--- config.mk ---
export PLATFORM = asap7
export DESIGN_NAME = line_sensor_decoder
export DESIGN_NICKNAME = d
export VERILOG_FILES = /design/src/rtl/line_follow_pkg.sv /design/src/rtl/sensor_channel_filter.sv /design/src/rtl/line_sensor_decoder.sv
export SDC_FILE = /design/constraint.sdc
export NUM_CORES = 1
export LEC_CHECK = 0
export ABC_CLOCK_PERIOD_IN_PS = 1120
export BUFFER_PORTS_ARGS = -buffer_cell BUFx2_ASAP7_75t_R
export CORE_MARGIN = 0.75
export CORE_UTILIZATION = 55
export CORNER = WC
export CTS_CLUSTER_SIZE = 12
export DETAILED_ROUTE_END_ITERATION = 16
export PLACE_DENSITY_LB_ADDON = 0.15
export SYNTH_ARGS = -nofsm -noshare
export SYNTH_HDL_FRONTEND = slang
export SYNTH_SLANG_ARGS = --single-unit
--- constraint.sdc ---
# times in ps, capacitances in fF
create_clock -name clk_50 -period 1120 [get_ports clk_50]
set_input_delay 168 -clock clk_50 [delete_from_list [all_inputs] [get_ports clk_50]]
set_output_delay 168 -clock clk_50 [all_outputs]
set_load 1 [all_outputs]
--- src/rtl/line_follow_pkg.sv ---
// line_follow_pkg: shared steer encodings, channel numbers and sample width
package line_follow_pkg;
  localparam int SAMPLE_W = 12;
  localparam logic [2:0] CH_LEFT = 3'd5;
  localparam logic [2:0] CH_CENTER = 3'd6;
  localparam logic [2:0] CH_RIGHT = 3'd7;
  typedef enum logic [1:0] {
    STEER_FWD = 2'b00,
    STEER_LEFT = 2'b01,
    STEER_RIGHT = 2'b10,
    STEER_LOST = 2'b11
  } steer_t;
  function automatic steer_t steer_target(input logic [2:0] p, input steer_t cur);
    return (p == 3'b010 || p == 3'b111) ? STEER_FWD :
           (p == 3'b100 || p == 3'b110) ? STEER_LEFT :
           (p == 3'b001 || p == 3'b011) ? STEER_RIGHT : cur;
  endfunction
endpackage

--- src/rtl/sensor_channel_filter.sv ---
// sensor_channel_filter: hysteresis threshold plus per-frame debounce of one sensor
module sensor_channel_filter
  import line_follow_pkg::*;
#(
  parameter logic [SAMPLE_W-1:0] THRESH_HI = 12'd2000,
  parameter logic [SAMPLE_W-1:0] THRESH_LO = 12'd1500,
  parameter int unsigned DEBOUNCE = 2
) (
  input  logic                clk_50,
  input  logic                rst_n,
  input  logic                sample_strobe,
  input  logic [SAMPLE_W-1:0] sample_data,
  input  logic                frame_ready,
  output logic                line
);
  logic       raw;
  logic [3:0] cnt;
  always_ff @(posedge clk_50) begin
    if (!rst_n) begin
      raw <= 1'b0;
      cnt <= 4'd0;
      line <= 1'b0;
    end else begin
      if (sample_strobe)
        raw <= (sample_data >= THRESH_HI) ? 1'b1 : (sample_data <= THRESH_LO) ? 1'b0 : raw;
      if (frame_ready) begin
        cnt <= (raw != line && cnt + 4'd1 != 4'(DEBOUNCE)) ? cnt + 4'd1 : 4'd0;
        line <= (raw != line && cnt + 4'd1 == 4'(DEBOUNCE)) ? ~line : line;
      end
    end
  end
endmodule

--- src/rtl/line_sensor_decoder.sv ---
// line_sensor_decoder: frame assembly, steering FSM, node detect and stale watchdog
module line_sensor_decoder
  import line_follow_pkg::*;
#(
  parameter logic [SAMPLE_W-1:0] THRESH_HI = 12'd2000,
  parameter logic [SAMPLE_W-1:0] THRESH_LO = 12'd1500,
  parameter int unsigned DEBOUNCE = 2,
  parameter int unsigned LOST_FRAMES = 4,
  parameter int unsigned TIMEOUT = 200000
) (
  input  logic                clk_50,
  input  logic                rst_n,
  input  logic                sample_valid,
  input  logic [2:0]          sample_ch,
  input  logic [SAMPLE_W-1:0] sample_data,
  output logic                line_l,
  output logic                line_c,
  output logic                line_r,
  output logic [1:0]          steer,
  output logic                frame_done,
  output logic                node_pulse,
  output logic [7:0]          node_count,
  output logic                stale
);
  localparam int TW = $clog2(TIMEOUT + 1);
  logic [2:0]    mask, nmask, hit, deb, pat;
  logic          frame_ready, fr_d, prev_node, node_hit;
  logic [3:0]    lost, lost_n;
  logic [TW-1:0] tcnt;
  steer_t        state;
  always_comb begin
    hit = (sample_valid && sample_ch >= CH_LEFT) ? 3'b001 << (sample_ch - CH_LEFT) : 3'b000;
    nmask = mask | hit;
    pat = {deb[0], deb[1], deb[2]};
    lost_n = (lost == 4'(LOST_FRAMES)) ? lost : lost + 4'd1;
    node_hit = pat == 3'b111 && !prev_node;
  end
  for (genvar i = 0; i < 3; i++) begin : g_ch
    sensor_channel_filter #(
      .THRESH_HI(THRESH_HI),
      .THRESH_LO(THRESH_LO),
      .DEBOUNCE(DEBOUNCE)
    ) u_filt (
      .clk_50(clk_50),
      .rst_n(rst_n),
      .sample_strobe(hit[i]),
      .sample_data(sample_data),
      .frame_ready(frame_ready),
      .line(deb[i])
    );
  end
  always_ff @(posedge clk_50) begin
    if (!rst_n) begin
      mask <= 3'b000;
      frame_ready <= 1'b0;
      fr_d <= 1'b0;
      frame_done <= 1'b0;
      node_pulse <= 1'b0;
      node_count <= 8'd0;
      prev_node <= 1'b0;
      {line_l, line_c, line_r} <= 3'b000;
      state <= STEER_FWD;
      lost <= 4'd0;
      tcnt <= '0;
    end else begin
      mask <= (nmask == 3'b111) ? 3'b000 : nmask;
      frame_ready <= nmask == 3'b111;
      fr_d <= frame_ready;
      frame_done <= fr_d;
      node_pulse <= fr_d && node_hit;
      tcnt <= frame_ready ? '0 : stale ? tcnt : tcnt + 1'b1;
      if (fr_d) begin
        {line_l, line_c, line_r} <= pat;
        prev_node <= pat == 3'b111;
        lost <= (pat == 3'b000) ? lost_n : 4'd0;
        state <= (pat == 3'b000) ? ((lost_n == 4'(LOST_FRAMES)) ? STEER_LOST : state) : steer_target(pat, state);
        if (node_hit && node_count != 8'hff) node_count <= node_count + 8'd1;
      end
    end
  end
  assign stale = tcnt == TW'(TIMEOUT);
  assign steer = stale ? STEER_LOST : state;
endmodule

--- asap7_excerpts/config.mk ---
# Excerpt of asap7/config.mk
# A value set with ?= is a default, which the design's own settings replace.
export DONT_USE_CELLS          = *x1p*_ASAP7* *xp*_ASAP7*
export DONT_USE_CELLS          += SDF* ICG*
export IO_PLACER_H             ?= M4
export IO_PLACER_V             ?= M5
export PLACE_DENSITY ?= 0.60
export MIN_ROUTING_LAYER       ?= M2
export MIN_CLK_ROUTING_LAYER   ?= M4
export MAX_ROUTING_LAYER       ?= M7
--- asap7_excerpts/tech.lef ---
# Excerpt of asap7/lef/asap7_tech_1x_201209.lef
LAYER M1
  TYPE ROUTING ;
  DIRECTION VERTICAL ;
  PITCH 0.036 ;
  WIDTH 0.018 ;
END M1
LAYER M2
  TYPE ROUTING ;
  DIRECTION HORIZONTAL ;
  WIDTH 0.018 ;
  PITCH 0.045 0.036 ;
END M2
LAYER M3
  TYPE ROUTING ;
  DIRECTION VERTICAL ;
  PITCH 0.036 ;
  WIDTH 0.018 ;
END M3
LAYER M4
  TYPE ROUTING ;
  DIRECTION HORIZONTAL ;
  PITCH 0.048 ;
  WIDTH 0.024 ;
END M4
LAYER M5
  TYPE ROUTING ;
  DIRECTION VERTICAL ;
  PITCH 0.048 ;
  WIDTH 0.024 ;
END M5
LAYER M6
  TYPE ROUTING ;
  DIRECTION HORIZONTAL ;
  PITCH 0.064 ;
  WIDTH 0.032 ;
END M6
LAYER M7
  TYPE ROUTING ;
  DIRECTION VERTICAL ;
  PITCH 0.064 ;
  WIDTH 0.032 ;
  TYPE ROUTING ;
  DIRECTION VERTICAL ;
END M7
# Excerpt of asap7/lef/asap7sc7p5t_28_R_1x_220121a.lef
SITE asap7sc7p5t
  CLASS CORE ;
  SIZE 0.054 BY 0.270 ;
END asap7sc7p5t
--- asap7_excerpts/setRC.tcl ---
# Excerpt of asap7/setRC.tcl
# kohm/um and fF/um, for estimates until the routed wires are extracted.
set_layer_rc -layer M2 -resistance 4.62311E-02 -capacitance 1.84542E-01
set_layer_rc -layer M3 -resistance 3.63251E-02 -capacitance 1.53955E-01
set_layer_rc -layer M4 -resistance 2.03083E-02 -capacitance 1.89434E-01
set_layer_rc -layer M5 -resistance 1.93005E-02 -capacitance 1.71593E-01
set_layer_rc -layer M6 -resistance 1.18619E-02 -capacitance 1.76146E-01
set_layer_rc -layer M7 -resistance 1.25311E-02 -capacitance 1.47030E-01
set_wire_rc -signal -resistance 3.23151E-02 -capacitance 1.73323E-01
set_wire_rc -clock -resistance 5.13971E-02 -capacitance 1.44549E-01
--- asap7_excerpts/cells.lib ---
/* Parts of the Liberty data used for synthesis and timing (excerpt, values as in the source).
   Cells: for some kinds of gate, the type with the most total area after synthesis (run 1). It also
   covers part of the worst setup path after synthesis (run 1). Some of that path's arcs have their
   delay table, in full. All files have the units and conditions of the first. Other cells,
   attributes and tables are omitted. */
/* asap7/lib/NLDM/asap7sc7p5t_INVBUF_RVT_SS_nldm_220122.lib.gz */
library (asap7sc7p5t_INVBUF_RVT_SS_nldm_211120) {
  delay_model : table_lookup;
  capacitive_load_unit (1,ff);
  leakage_power_unit : "1pW";
  time_unit : "1ps";
  voltage_unit : "1V";
  nom_temperature : 100;
  nom_voltage : 0.63;
  operating_conditions (PVT_0P63V_100C) {
    process : 1;
    temperature : 100;
    voltage : 0.63;
  }
  cell (INVx1_ASAP7_75t_R) {
    area : 0.04374;
    leakage_power () {
      value : 707.158;
    }
    pin (Y) {
      direction : output;
      function : "!A";
      max_capacitance : 46.08;
    }
    pin (A) {
      direction : input;
      capacitance : 0.578766;
    }
  }
}
/* asap7/lib/NLDM/asap7sc7p5t_OA_RVT_SS_nldm_211120.lib.gz */
library (asap7sc7p5t_OA_RVT_SS_nldm_211120) {
  cell (OA21x2_ASAP7_75t_R) {
    area : 0.10206;
    leakage_power () {
      value : 2495.68;
    }
    pin (Y) {
      direction : output;
      function : "(A1 * B) + (A2 * B)";
      max_capacitance : 92.16;
    }
    pin (A1) {
      direction : input;
      capacitance : 0.513005;
    }
    pin (A2) {
      direction : input;
      capacitance : 0.542924;
    }
    pin (B) {
      direction : input;
      capacitance : 0.531608;
    }
  }
}
/* asap7/lib/NLDM/asap7sc7p5t_SEQ_RVT_SS_nldm_220123.lib */
library (asap7sc7p5t_SEQ_RVT_SS_nldm_220123) {
  lu_table_template (delay_template_7x7) {
    variable_1 : input_net_transition;
    variable_2 : total_output_net_capacitance;
  }
  cell (DFFHQNx1_ASAP7_75t_R) {
    area : 0.2916;
    leakage_power () {
      value : 3148.24;
    }
    pin (QN) {
      direction : output;
      function : "IQN";
      max_capacitance : 46.08;
      timing () {
        related_pin : "CLK";
        timing_sense : non_unate;
        timing_type : rising_edge;
        cell_rise (delay_template_7x7) {
          index_1 ("5, 10, 20, 40, 80, 160, 320");
          index_2 ("0.72, 1.44, 2.88, 5.76, 11.52, 23.04, 46.08");
          values ( \
            "68.8935, 76.5347, 89.0468, 110.158, 148.157, 222.098, 369.315", \
            "70.7005, 78.3365, 90.8545, 111.962, 149.964, 223.905, 371.122", \
            "74.3807, 82.0118, 94.5251, 115.641, 153.635, 227.579, 374.803", \
            "81.1795, 88.81, 101.323, 122.435, 160.434, 234.392, 381.591", \
            "91.51, 99.1698, 111.686, 132.8, 170.79, 244.732, 391.961", \
            "106.218, 113.873, 126.389, 147.51, 185.513, 259.439, 406.666", \
            "126.752, 134.408, 146.944, 168.06, 206.058, 280.033, 427.459" \
          );
        }
      }
    }
    pin (CLK) {
      direction : input;
      capacitance : 0.446638;
    }
    pin (D) {
      direction : input;
      capacitance : 0.524726;
    }
    ff (IQN,IQNN) {
      clocked_on : "CLK";
      next_state : "!D";
    }
  }
}
/* asap7/lib/NLDM/asap7sc7p5t_SIMPLE_RVT_SS_nldm_211120.lib.gz */
library (asap7sc7p5t_SIMPLE_RVT_SS_nldm_211120) {
  lu_table_template (delay_template_7x7_x1) {
    variable_1 : input_net_transition;
    variable_2 : total_output_net_capacitance;
  }
  cell (AND3x1_ASAP7_75t_R) {
    area : 0.08748;
    leakage_power () {
      value : 1507.8;
    }
    pin (Y) {
      direction : output;
      function : "(A * B * C)";
      max_capacitance : 46.08;
    }
    pin (A) {
      direction : input;
      capacitance : 0.548668;
    }
    pin (B) {
      direction : input;
      capacitance : 0.511133;
    }
    pin (C) {
      direction : input;
      capacitance : 0.510343;
    }
  }
  cell (NAND2x1_ASAP7_75t_R) {
    area : 0.08748;
    leakage_power () {
      value : 1019.9;
    }
    pin (Y) {
      direction : output;
      function : "(!A) + (!B)";
      max_capacitance : 46.08;
      timing () {
        related_pin : "B";
        timing_sense : negative_unate;
        timing_type : combinational;
        cell_rise (delay_template_7x7_x1) {
          index_1 ("5, 10, 20, 40, 80, 160, 320");
          index_2 ("0.72, 1.44, 2.88, 5.76, 11.52, 23.04, 46.08");
          values ( \
            "12.3744, 17.2705, 26.6898, 45.2205, 82.0822, 155.694, 302.851", \
            "13.9611, 18.9133, 28.3629, 46.9443, 83.8282, 157.491, 304.64", \
            "17.548, 22.3197, 31.8669, 50.5575, 87.4359, 161.049, 308.168", \
            "23.1055, 29.3877, 39.2225, 57.8283, 94.6082, 168.332, 315.63", \
            "30.7731, 39.3122, 52.6255, 72.7843, 109.539, 182.741, 330.503", \
            "41.2719, 53.0757, 71.5333, 99.1841, 140.36, 213.306, 360.3", \
            "56.4957, 71.9807, 96.7436, 134.789, 192.036, 275.345, 422.132" \
          );
        }
      }
    }
    pin (A) {
      direction : input;
      capacitance : 0.924899;
    }
    pin (B) {
      direction : input;
      capacitance : 0.924444;
    }
  }
}
* Yosys cells after proc, flatten, opt, wreduce, memory -nomap -nowiden
Cells that the tools add are included.
Operators by class: magnitude comparators 3, $add $sub $neg 7, bitwise operators 5, shifts and indexed selects 1, mux-type cells 14, reductions and logical operators 27, equality and inequality tests 21
Operators with widths (number):
- 4-bit 2-to-1 mux | 5
- 18-bit by 1-bit adder with 18-bit output (second input constant) | 1
- 18-bit equality test (second input constant) | 1
- 4-bit by 1-bit adder with 4-bit output (second input constant) | 4
- 2-bit AND reduction | 7
- 3-bit equality test (second input constant) | 4
- 4-bit by 2-bit equality test with 1-bit output (second input constant) | 3
- 12-bit by 11-bit >= comparator with 1-bit output (second input constant) | 1
- 12-bit by 11-bit less-or-equal comparator with 1-bit output (second input constant) | 1
- 2-bit 2-to-1 mux | 6
- 4-bit by 2-bit inequality test with 1-bit output (second input constant) | 3
- 1-bit logical AND | 10
- 8-bit by 1-bit adder with 8-bit output (second input constant) | 1
- 4-bit by 3-bit equality test with 1-bit output (second input constant) | 2
- 8-bit inequality test (second input constant) | 1
- 3-bit by 2-bit equality test with 1-bit output (second input constant) | 2
- 1-bit inverter | 4
- 4-bit nonzero test | 1
- 2-bit OR reduction | 2
- 3-bit by 1-bit equality test with 1-bit output (second input constant) | 1
- 3-bit >= comparator (second input constant) | 1
- 3-bit logical NOT | 1
- 1-bit logical OR | 3
- 3-bit 2-to-1 mux | 1
- 9 further kinds | 12
Storage, ports and cells: bits of input ports 18, word-level logic and storage cells 100, register bits 61

* Depth between registers and ports, before layout
Gate-level depths: netlist (run 1).
depth after elaboration 6, mapped depth 7

* Cells and area by module
Synthesis (run 1) repeated with hierarchy kept, for this count alone.
Second synthesis, totals: cell total of the unflattened synthesis 365, area total of the unflattened synthesis 46.335 um^2
By module, submodules not included:
- line_sensor_decoder | cells each 254, times used 1, area each 31.726 um^2
- sensor_channel_filter | cells each 37, times used 3, area each 4.870 um^2

* Least setup slack after synthesis (run 1)
Ideal clock, no wire load.
kind register to output, start register tcnt[13], end output steer[0], required time 952.0 ps, data arrival time 268.1 ps, path buffers 0, setup slack 683.9 ps, stages on the path, launching flop included 5, cells stage by stage DFFHQNx1 -> NAND2x1 -> OR5x1 -> OR3x1 -> NAND2x1
On the way: cells in the longest elaborated chain, start to end 2
RTL lines:
- from (decl) | line line_sensor_decoder.sv:29 | logic [TW-1:0] tcnt;
- from (signal assigned) | line line_sensor_decoder.sv:71 | tcnt <= frame_ready ? '0 : stale ? tcnt : tcnt + 1'b1;
- 18-bit equality test | line line_sensor_decoder.sv:81 | assign stale = tcnt == TW'(TIMEOUT);
- 2-bit 2-to-1 mux | line line_sensor_decoder.sv:82 | assign steer = stale ? STEER_LOST : state;
- to (decl) | line line_sensor_decoder.sv:19 | output logic [1:0] steer,
No other way between the ends.

* Final worst setup path (run 1)
start register tcnt[6], end output steer[0]
Same word-level chain as after synthesis.

* The excerpt's cells in the synthesized netlist (run 1)
Cells by type:
- DFFHQNx1 | number 61, area of all instances 17.788 um^2
- AND3x1 | number 32, area of all instances 2.799 um^2
- NAND2x1 | number 27, area of all instances 2.362 um^2
- INVx1 | number 44, area of all instances 1.925 um^2
- OA21x2 | number 18, area of all instances 1.837 um^2
- types not in the excerpt (28) | number 187, area of all instances 19.610 um^2
- total | number 369, area of all instances 46.321 um^2

* Slew, load and delay along the worst setup path after synthesis (run 1)
Ideal clock, no wire load.
Launch: kind register to output, launch clock arrival 0.0 ps
Arcs:
- DFFHQNx1 | arc CLK->QN, edges rise->rise, input transition 0.0 ps, load 3.20 fF, arc delay 89.6 ps, arrival at the output 89.6 ps
- NAND2x1 | arc A->Y, edges rise->fall, input transition 63.1 ps, load 0.47 fF, arc delay 19.5 ps, arrival at the output 109.1 ps
- OR5x1 | arc E->Y, edges fall->fall, input transition 19.5 ps, load 0.51 fF, arc delay 71.6 ps, arrival at the output 180.7 ps
- OR3x1 | arc C->Y, edges fall->fall, input transition 23.9 ps, load 2.93 fF, arc delay 61.8 ps, arrival at the output 242.5 ps
- NAND2x1 | arc B->Y, edges fall->rise, input transition 40.2 ps, load 1.00 fF, arc delay 25.6 ps, arrival at the output 268.1 ps
End of the path: data arrival time 268.1 ps, required time 952.0 ps, setup slack 683.9 ps

==> flow_metrics.py, run 1 <==
metrics = {
    "status": {
        "status": "complete, no violations",
    },
    "critical_path": {
        "path_cells": "OR3x1, OR2x2, OR3x1, NAND2x1, BUFx2",
        "worstReg2RegEnd": "tcnt[13]$_SDFFE_PP0N_",
        "crit_buf_inv": 1,
        "ff2ff_path_depth": 4,
        "crit_start": "tcnt[6]$_SDFFE_PP0N_",
        "crit_path_end_kind": "primary output",
        "critPathRequiredTime_ps": 952,
        "critPathMostFrequentCell": "OR3x1",
        "crit_arrival_ps": 413,
        "rrSetupSlack_ps": 698,
        "r2r_start": "tcnt[0]$_SDFFE_PP0N_",
        "start_kind": "flop",
        "crit_family": "simple AND/OR/NAND/NOR gates",
        "crit_type": "reg -> out",
        "crit_fanout": 6,
        "max_stage_delay_ps": 111,
        "crit_path_top_delay_cell": "DFFHQNx1",
    },
    "drt": {
        "wl_um": 661,
        "drt_first_pass_iters": 2,
        "drc_errors": 0,
        "ant_nets": 0,
        "viasPerCell": 6.57,
        "num_vias": 2996,
        "drt-initial-drc-count": 59,
        "wl_per_cell_um": 1.45,
    },
    "global_routing": {
        "grt_max_degree": 38,
        "grt_usage_pct": 7.69,
        "grt_pass1_vias": 2811,
        "gr-total-overflow": 0,
        "grt_pass1_wl_mm": 1.14,
    },
    "cells_and_area": {
        "drive_above_1_share_pct": 33.3,
        "syn2layout_area_growth_pct": 8.34,
        "antennaDiodeCount": 0,
        "fin_nets": 404,
    },
    "sta": {
        "setup_violations": 0,
        "min_period_ps": 581,
        "tightest_slew_ps": 186,
        "skew_ps": 8.70,
        "drv_slew": 0,
        "hold_viol": 0,
        "slew_headroom_pct": 42.0,
        "hold_ws_ps": 86.0,
        "rsz0062_at_grt": "no",
        "fmax_ghz": 1.72,
        "fin_crit_sh_pct": 51.9,
        "setup-tns-final_ps": 0,
    },
    "min_path": {
        "hp-start": "tcnt[16]$_SDFFE_PP0N_",
        "whs_path_depth": 1,
        "hp-class": "reg -> reg",
        "hold_path_end": "tcnt[16]$_SDFFE_PP0N_",
    },
    "clock_tree": {
        "cts_buffers": 9,
        "path_clk_slew_ps": 46,
        "insertion_delay_ps": 94,
        "cts_resized": 0,
        "cts_tree": "built",
        "cts_hold_buf": 0,
        "h-tree-depth": 3,
        "cts_root_buf": "BUFx2",
        "cts_buffer_depth": 2,
        "cts_sinks": 61,
        "post-cts-setup-buffers": 0,
    },
    "pwr": {
        "p_per_area_nw_per_um2": 1960,
        "ir_worst_vdd_mv": 0.717,
        "p_total_mw": 0.0983,
        "power.leakage_nw": 677,
    },
    "die": {
        "die_y_um": 10.7,
        "start_util_pct": 57.0,
        "core_sq_um": 81.3,
        "fp-row-count": 33,
        "die-area_sq_um": 114,
        "die_w_um": 10.7,
        "ios": 34,
    },
    "logic_synthesis": {
        "synth_seq_cells": 61,
        "synth_cell_type_count": 33,
        "netlist_area_sq_um": 46.3,
        "synthesis.nets": 387,
        "avgSynthCellArea_sq_um": 0.126,
        "seq_area_frac_synth_pct": 38.4,
        "ys.flop_type": "DFFHQNx1",
        "postSynthCellCount": 369,
        "ys_warn_count": 1,
        "synthArstFlopShare_pct": 0,
    },
    "placement": {
        "io_buffer_count": 33,
        "hpwlAfterDp_um": 484,
        "gp_congestion": 0.559,
    },
    "flow_run": {
        "maxCapViolCount": 0,
    },
}
where the power goes:
group | internal [mW] | switching (mW)
clock network | 0.0230 | 0.0180
registers | 0.0510 | 0.000545
logic | 0.00253 | 0.00250
total | 0.0766 | 0.0210
worst register-to-register path: cells and delay by family (launching register included):
| kind | cells | stage delay (ps) |
|---|---|---|
| xor+xnor | 1 | 70 |
| simple gates | 3 | 207 |
| flops | 1 | 124 |
routing by layer:
layer | vias to the layer above | track usage [%] | wire length [um]
M1 | 1288 | - | -
M2 | 1577 | 17.5 | 286
M3 | 114 | 14.6 | 317
M4 | 17 | 2.96 | 43
M5 | 0 | 2.63 | 14
M6 | 0 | 0 | 0
M7 | - | 0 | 0
worst max path at each step:
stage | cells past startpoint | endpoint | slack [ps]
6_report | 5 | steer[0] | 539
5_1_grt | 5 | steer[1] | 515
4_1_cts | 5 | steer[0] | 535
3_5_place_dp | 5 | node_count[3]$_SDFFE_PN0P_ | 633
3_3_place_gp | 5 | node_count[3]$_SDFFE_PN0P_ | 641
2_1_floorplan | 4 | steer[0] | 684
layout by cell type (no fill, tap or decap), types with 6 or more instances in the layout:
cell type	netlist	final
DFFHQNx1	61	61
INVx1	44	44
BUFx2	19	43
AND3x1	32	32
NAND2x1	27	27
AND2x2	20	20
OR3x1	18	18
OA21x2	18	18
AO21x1	16	16
OA211x2	14	14
OR4x1	13	13
OAI21x1	12	12
NOR2x1	12	12
XOR2x2	9	9
OR2x2	7	7
XNOR2x2	6	6
registers in the layout (all words and copies together), names as in the netlist:
| register | flops |
|---|---|
| g_ch.u_filt.raw | 3 |
| node_pulse | 1 |
| fr_d | 1 |
| state | 2 |
| line_r | 1 |
| g_ch.u_filt.cnt | 12 |
| lost | 4 |
| line_l | 1 |
| frame_ready | 1 |
| mask | 3 |
| frame_done | 1 |
| line_c | 1 |
| prev_node | 1 |
| node_count | 8 |
| tcnt | 18 |
| g_ch.u_filt.line | 3 |
kinds of logic (layout without fill, tap and decap cells):
logic type	after synthesis	after routing	synth area share, %
simple gates	150	150	30.1
compound gates	72	72	17.1
buf+inv	71	92	9.16
flops	61	61	38.4
xor+xnor	15	15	5.19
Yosys cell counts (4+ instances only):
cell type  count  area, sq um
OR2x2          7        0.612
BUFx6f         4        0.583
OR5x1          5        0.583
OR4x1         13         1.33
AND3x1        32         2.80
OAI21x1       12         1.40
AND4x1         5        0.510
AO21x1        16         1.40
XNOR2x2        6        0.962
AND3x2         4        0.408
BUFx2         19         1.39
AND2x2        20         1.75
BUFx3          4        0.350
OR3x1         18         1.57
NOR2x1        12         1.05
DFFHQNx1      61         17.8
NAND2x1       27         2.36
OA211x2       14         1.63
XOR2x2         9         1.44
INVx1         44         1.92
OA21x2        18         1.84
final cells by class:
cell class	instances	area, sq um
multi-input combinational	237	24.3
sequential	61	17.8
inverter	44	1.92
tap	66	1.92
timing repair buffer	33	2.41
fill	438	31.1
clock inverter	1	0.0729
clock buffer	14	1.78
stage by stage:
| step | utilization [%] | instances | setup WS, ps | instance area [sq um] |
|---|---|---|---|---|
| floorplan | - | 369 | 684 | 46.3 |
| global placement | 59.4 | 441 | 641 | 48.3 |
| detailed placement | 59.4 | 441 | 633 | 48.3 |
| CTS | 61.7 | 456 | 535 | 50.2 |
| global route | 61.7 | 456 | 515 | 50.2 |
| finish | 61.7 | 456 | 539 | 50.2 |
(Power assumes the default switching activity.)
==> run 2, diff against run 1 <==
- ABC_CLOCK_PERIOD_IN_PS: 1120 -> 580
- clock period: 1120 -> 580 ps (I/O delays scaled with it)
==> run 2 against run 1 <==
Register-to-register slack worse by 530 ps; core utilization fell by 0.072 points; first-iteration DRC count rose by 19%.
==> flow_metrics.py, run 2 (same netlist as run 1, synthesis figures left out) <==
metrics = {
    "status": {
        "status": "complete, no violations",
    },
    "critical_path": {
        "crit_cells": 5,
        "crit_path_end_kind": "primary output",
        "crit_path_end": "steer[1]",
        "crit_type": "reg -> out",
        "crit_path_top_delay_cell": "DFFHQNx1",
        "max_stage_delay_ps": 109,
        "start_kind": "flop",
        "crit_fanout": 4,
        "rrSetupSlack_ps": 168,
        "critPathMostFrequentCell": "NAND2x1",
        "worstReg2RegEnd": "tcnt[13]$_SDFFE_PP0N_",
        "r2r_start": "tcnt[0]$_SDFFE_PP0N_",
        "critPathRequiredTime_ps": 493,
        "crit_start": "tcnt[13]$_SDFFE_PP0N_",
        "crit_buf_inv": 1,
        "path_cells": "NAND2x1, OR5x1, OR3x1, NAND2x1, BUFx2",
        "ff2ff_path_depth": 4,
        "crit_family": "simple AND/OR/NAND/NOR gates",
        "crit_arrival_ps": 415,
    },
    "clock_tree": {
        "insertion_delay_ps": 93,
        "cts_hold_buf": 0,
        "post-cts-setup-buffers": 0,
        "path_clk_slew_ps": 50,
        "cts_root_buf": "BUFx2",
        "h-tree-depth": 3,
        "cts_sinks": 61,
        "cts_resized": 0,
        "cts_buffers": 9,
        "cts_tree": "built",
        "cts_buffer_depth": 2,
    },
    "sta": {
        "tightest_slew_ps": 181,
        "fin_crit_sh_pct": 86.5,
        "slew_headroom_pct": 43.3,
        "setup_violations": 0,
        "skew_ps": 9.90,
        "setup-tns-final_ps": 0,
        "drv_slew": 0,
        "min_period_ps": 502,
        "rsz0062_at_grt": "no",
        "fmax_ghz": 1.99,
        "layout_setup_ws_ps": 78.3,
        "hold_viol": 0,
    },
    "cells_and_area": {
        "top_regs": "tcnt (18), g_ch.u_filt.cnt (12), node_count (8)",
        "final_common_cell": "DFFHQNx1",
        "drive_above_1_share_pct": 33.5,
        "layout_common_cells": "DFFHQNx1 (61), INVx1 (44), BUFx2 (43), AND3x1 (32), NAND2x1 (27)",
        "largest_reg_flops": 18,
        "antennaDiodeCount": 0,
        "syn2layout_area_growth_pct": 8.21,
        "regMostFlops": "tcnt",
        "fillers": 457,
        "fin_nets": 404,
    },
    "die": {
        "ios": 34,
        "die_y_um": 10.7,
        "die_w_um": 10.7,
        "die-area_sq_um": 114,
        "fp-row-count": 33,
        "start_util_pct": 57.0,
        "core_sq_um": 81.3,
    },
    "pwr": {
        "p_per_area_nw_per_um2": 3690,
        "ir_worst_vdd_mv": 1.71,
        "power.leakage_nw": 674,
    },
    "flow_run": {
        "maxCapViolCount": 0,
    },
    "placement": {
        "hpwlAfterDp_um": 493,
        "pre_cts_slack_ps": 171,
        "gp_congestion": 0.553,
        "io_buffer_count": 33,
    },
    "drt": {
        "ant_nets": 0,
        "wl_m2_um": 294,
        "drt_first_pass_iters": 4,
        "wl_per_cell_um": 1.45,
        "wl_um": 663,
        "wl_m4_um": 37,
        "dr_wl_m3_um": 315,
        "viasPerCell": 6.51,
        "drt-initial-drc-count": 70,
        "drc_errors": 0,
        "num_vias": 2974,
    },
    "global_routing": {
        "grt_max_degree": 38,
        "grt_usage_pct": 7.67,
        "grt_pass1_wl_mm": 1.16,
        "grt_pass1_vias": 2878,
        "gr-total-overflow": 0,
    },
    "min_path": {
        "hp-start": "sample_data[11]",
        "hp-class": "in -> reg",
    },
}
[run 2: changes by cell type in the layout (fill, tap and decap cells not counted)]
cell	delta
BUFx4f	+3
BUFx10	-2
[run 2: per-layer routing]
| layer | GRT usage [%] | share of wire (%) |
|---|---|---|
| M2 | 17.6 | 44 |
| M6 | 0 | 0 |
| M5 | 2.63 | 2.3 |
| M7 | 0 | 0 |
| M3 | 14.6 | 48 |
| M4 | 2.67 | 5.6 |
[run 2: worst min-delay path by stage]
| stage | endpoint | slack, ps | depth (start not counted) |
|---|---|---|---|
| 2_1_floorplan | tcnt[16]$_SDFFE_PP0N_ | 80 | 1 |
| 3_3_place_gp | tcnt[16]$_SDFFE_PP0N_ | 85 | 1 |
| 3_5_place_dp | tcnt[16]$_SDFFE_PP0N_ | 85 | 1 |
| 4_1_cts | g_ch[1].u_filt.raw$_SDFFE_PN0P_ | 55 | 4 |
| 5_1_grt | g_ch[1].u_filt.raw$_SDFFE_PN0P_ | 50 | 4 |
| 6_report | g_ch[1].u_filt.raw$_SDFFE_PN0P_ | 58 | 4 |
[run 2: final cells by class]
class / count / area (sq um) / share of cell area [%]
Sequential cell: 61 / 17.8 / 35.5
Clock buffer: 15 / 1.72 / 3.43
Multi-Input combinational cell: 237 / 24.3 / 48.5
Tap cell: 66 / 1.92 / 3.84
Inverter: 44 / 1.92 / 3.84
Clock inverter: 1 / 0.0729 / 0.145
Timing Repair Buffer: 33 / 2.41 / 4.80
[run 2: through the flow]
step	total power [mW]	utilization, %	area (sq um)	cells	hold WS (ps)
3_3_place_gp	0.114	59.4	48.3	441	85.1
4_1_cts	0.186	61.6	50.1	457	54.6
2_1_floorplan	0.112	-	46.3	369	80.5
6_report	0.185	61.6	50.1	457	57.5
5_1_grt	0.190	61.6	50.1	457	50.2
3_5_place_dp	0.114	59.4	48.3	441	85.3
[run 2: power by group]
group          total (mW)  leakage, nW  internal [mW]  switching (mW)
Combinational      0.0102          489        0.00489         0.00483
Sequential         0.0998          154         0.0986         0.00106
Clock              0.0748         30.3         0.0404          0.0343
Total               0.185          674          0.144          0.0402
[run 2: worst reg2reg max path, stage by stage, from the launching register on]
cell and delay (ps):
DFFHQNx1 121, OR4x2 90, OR3x1 87, XOR2x2 69, AND2x2 28
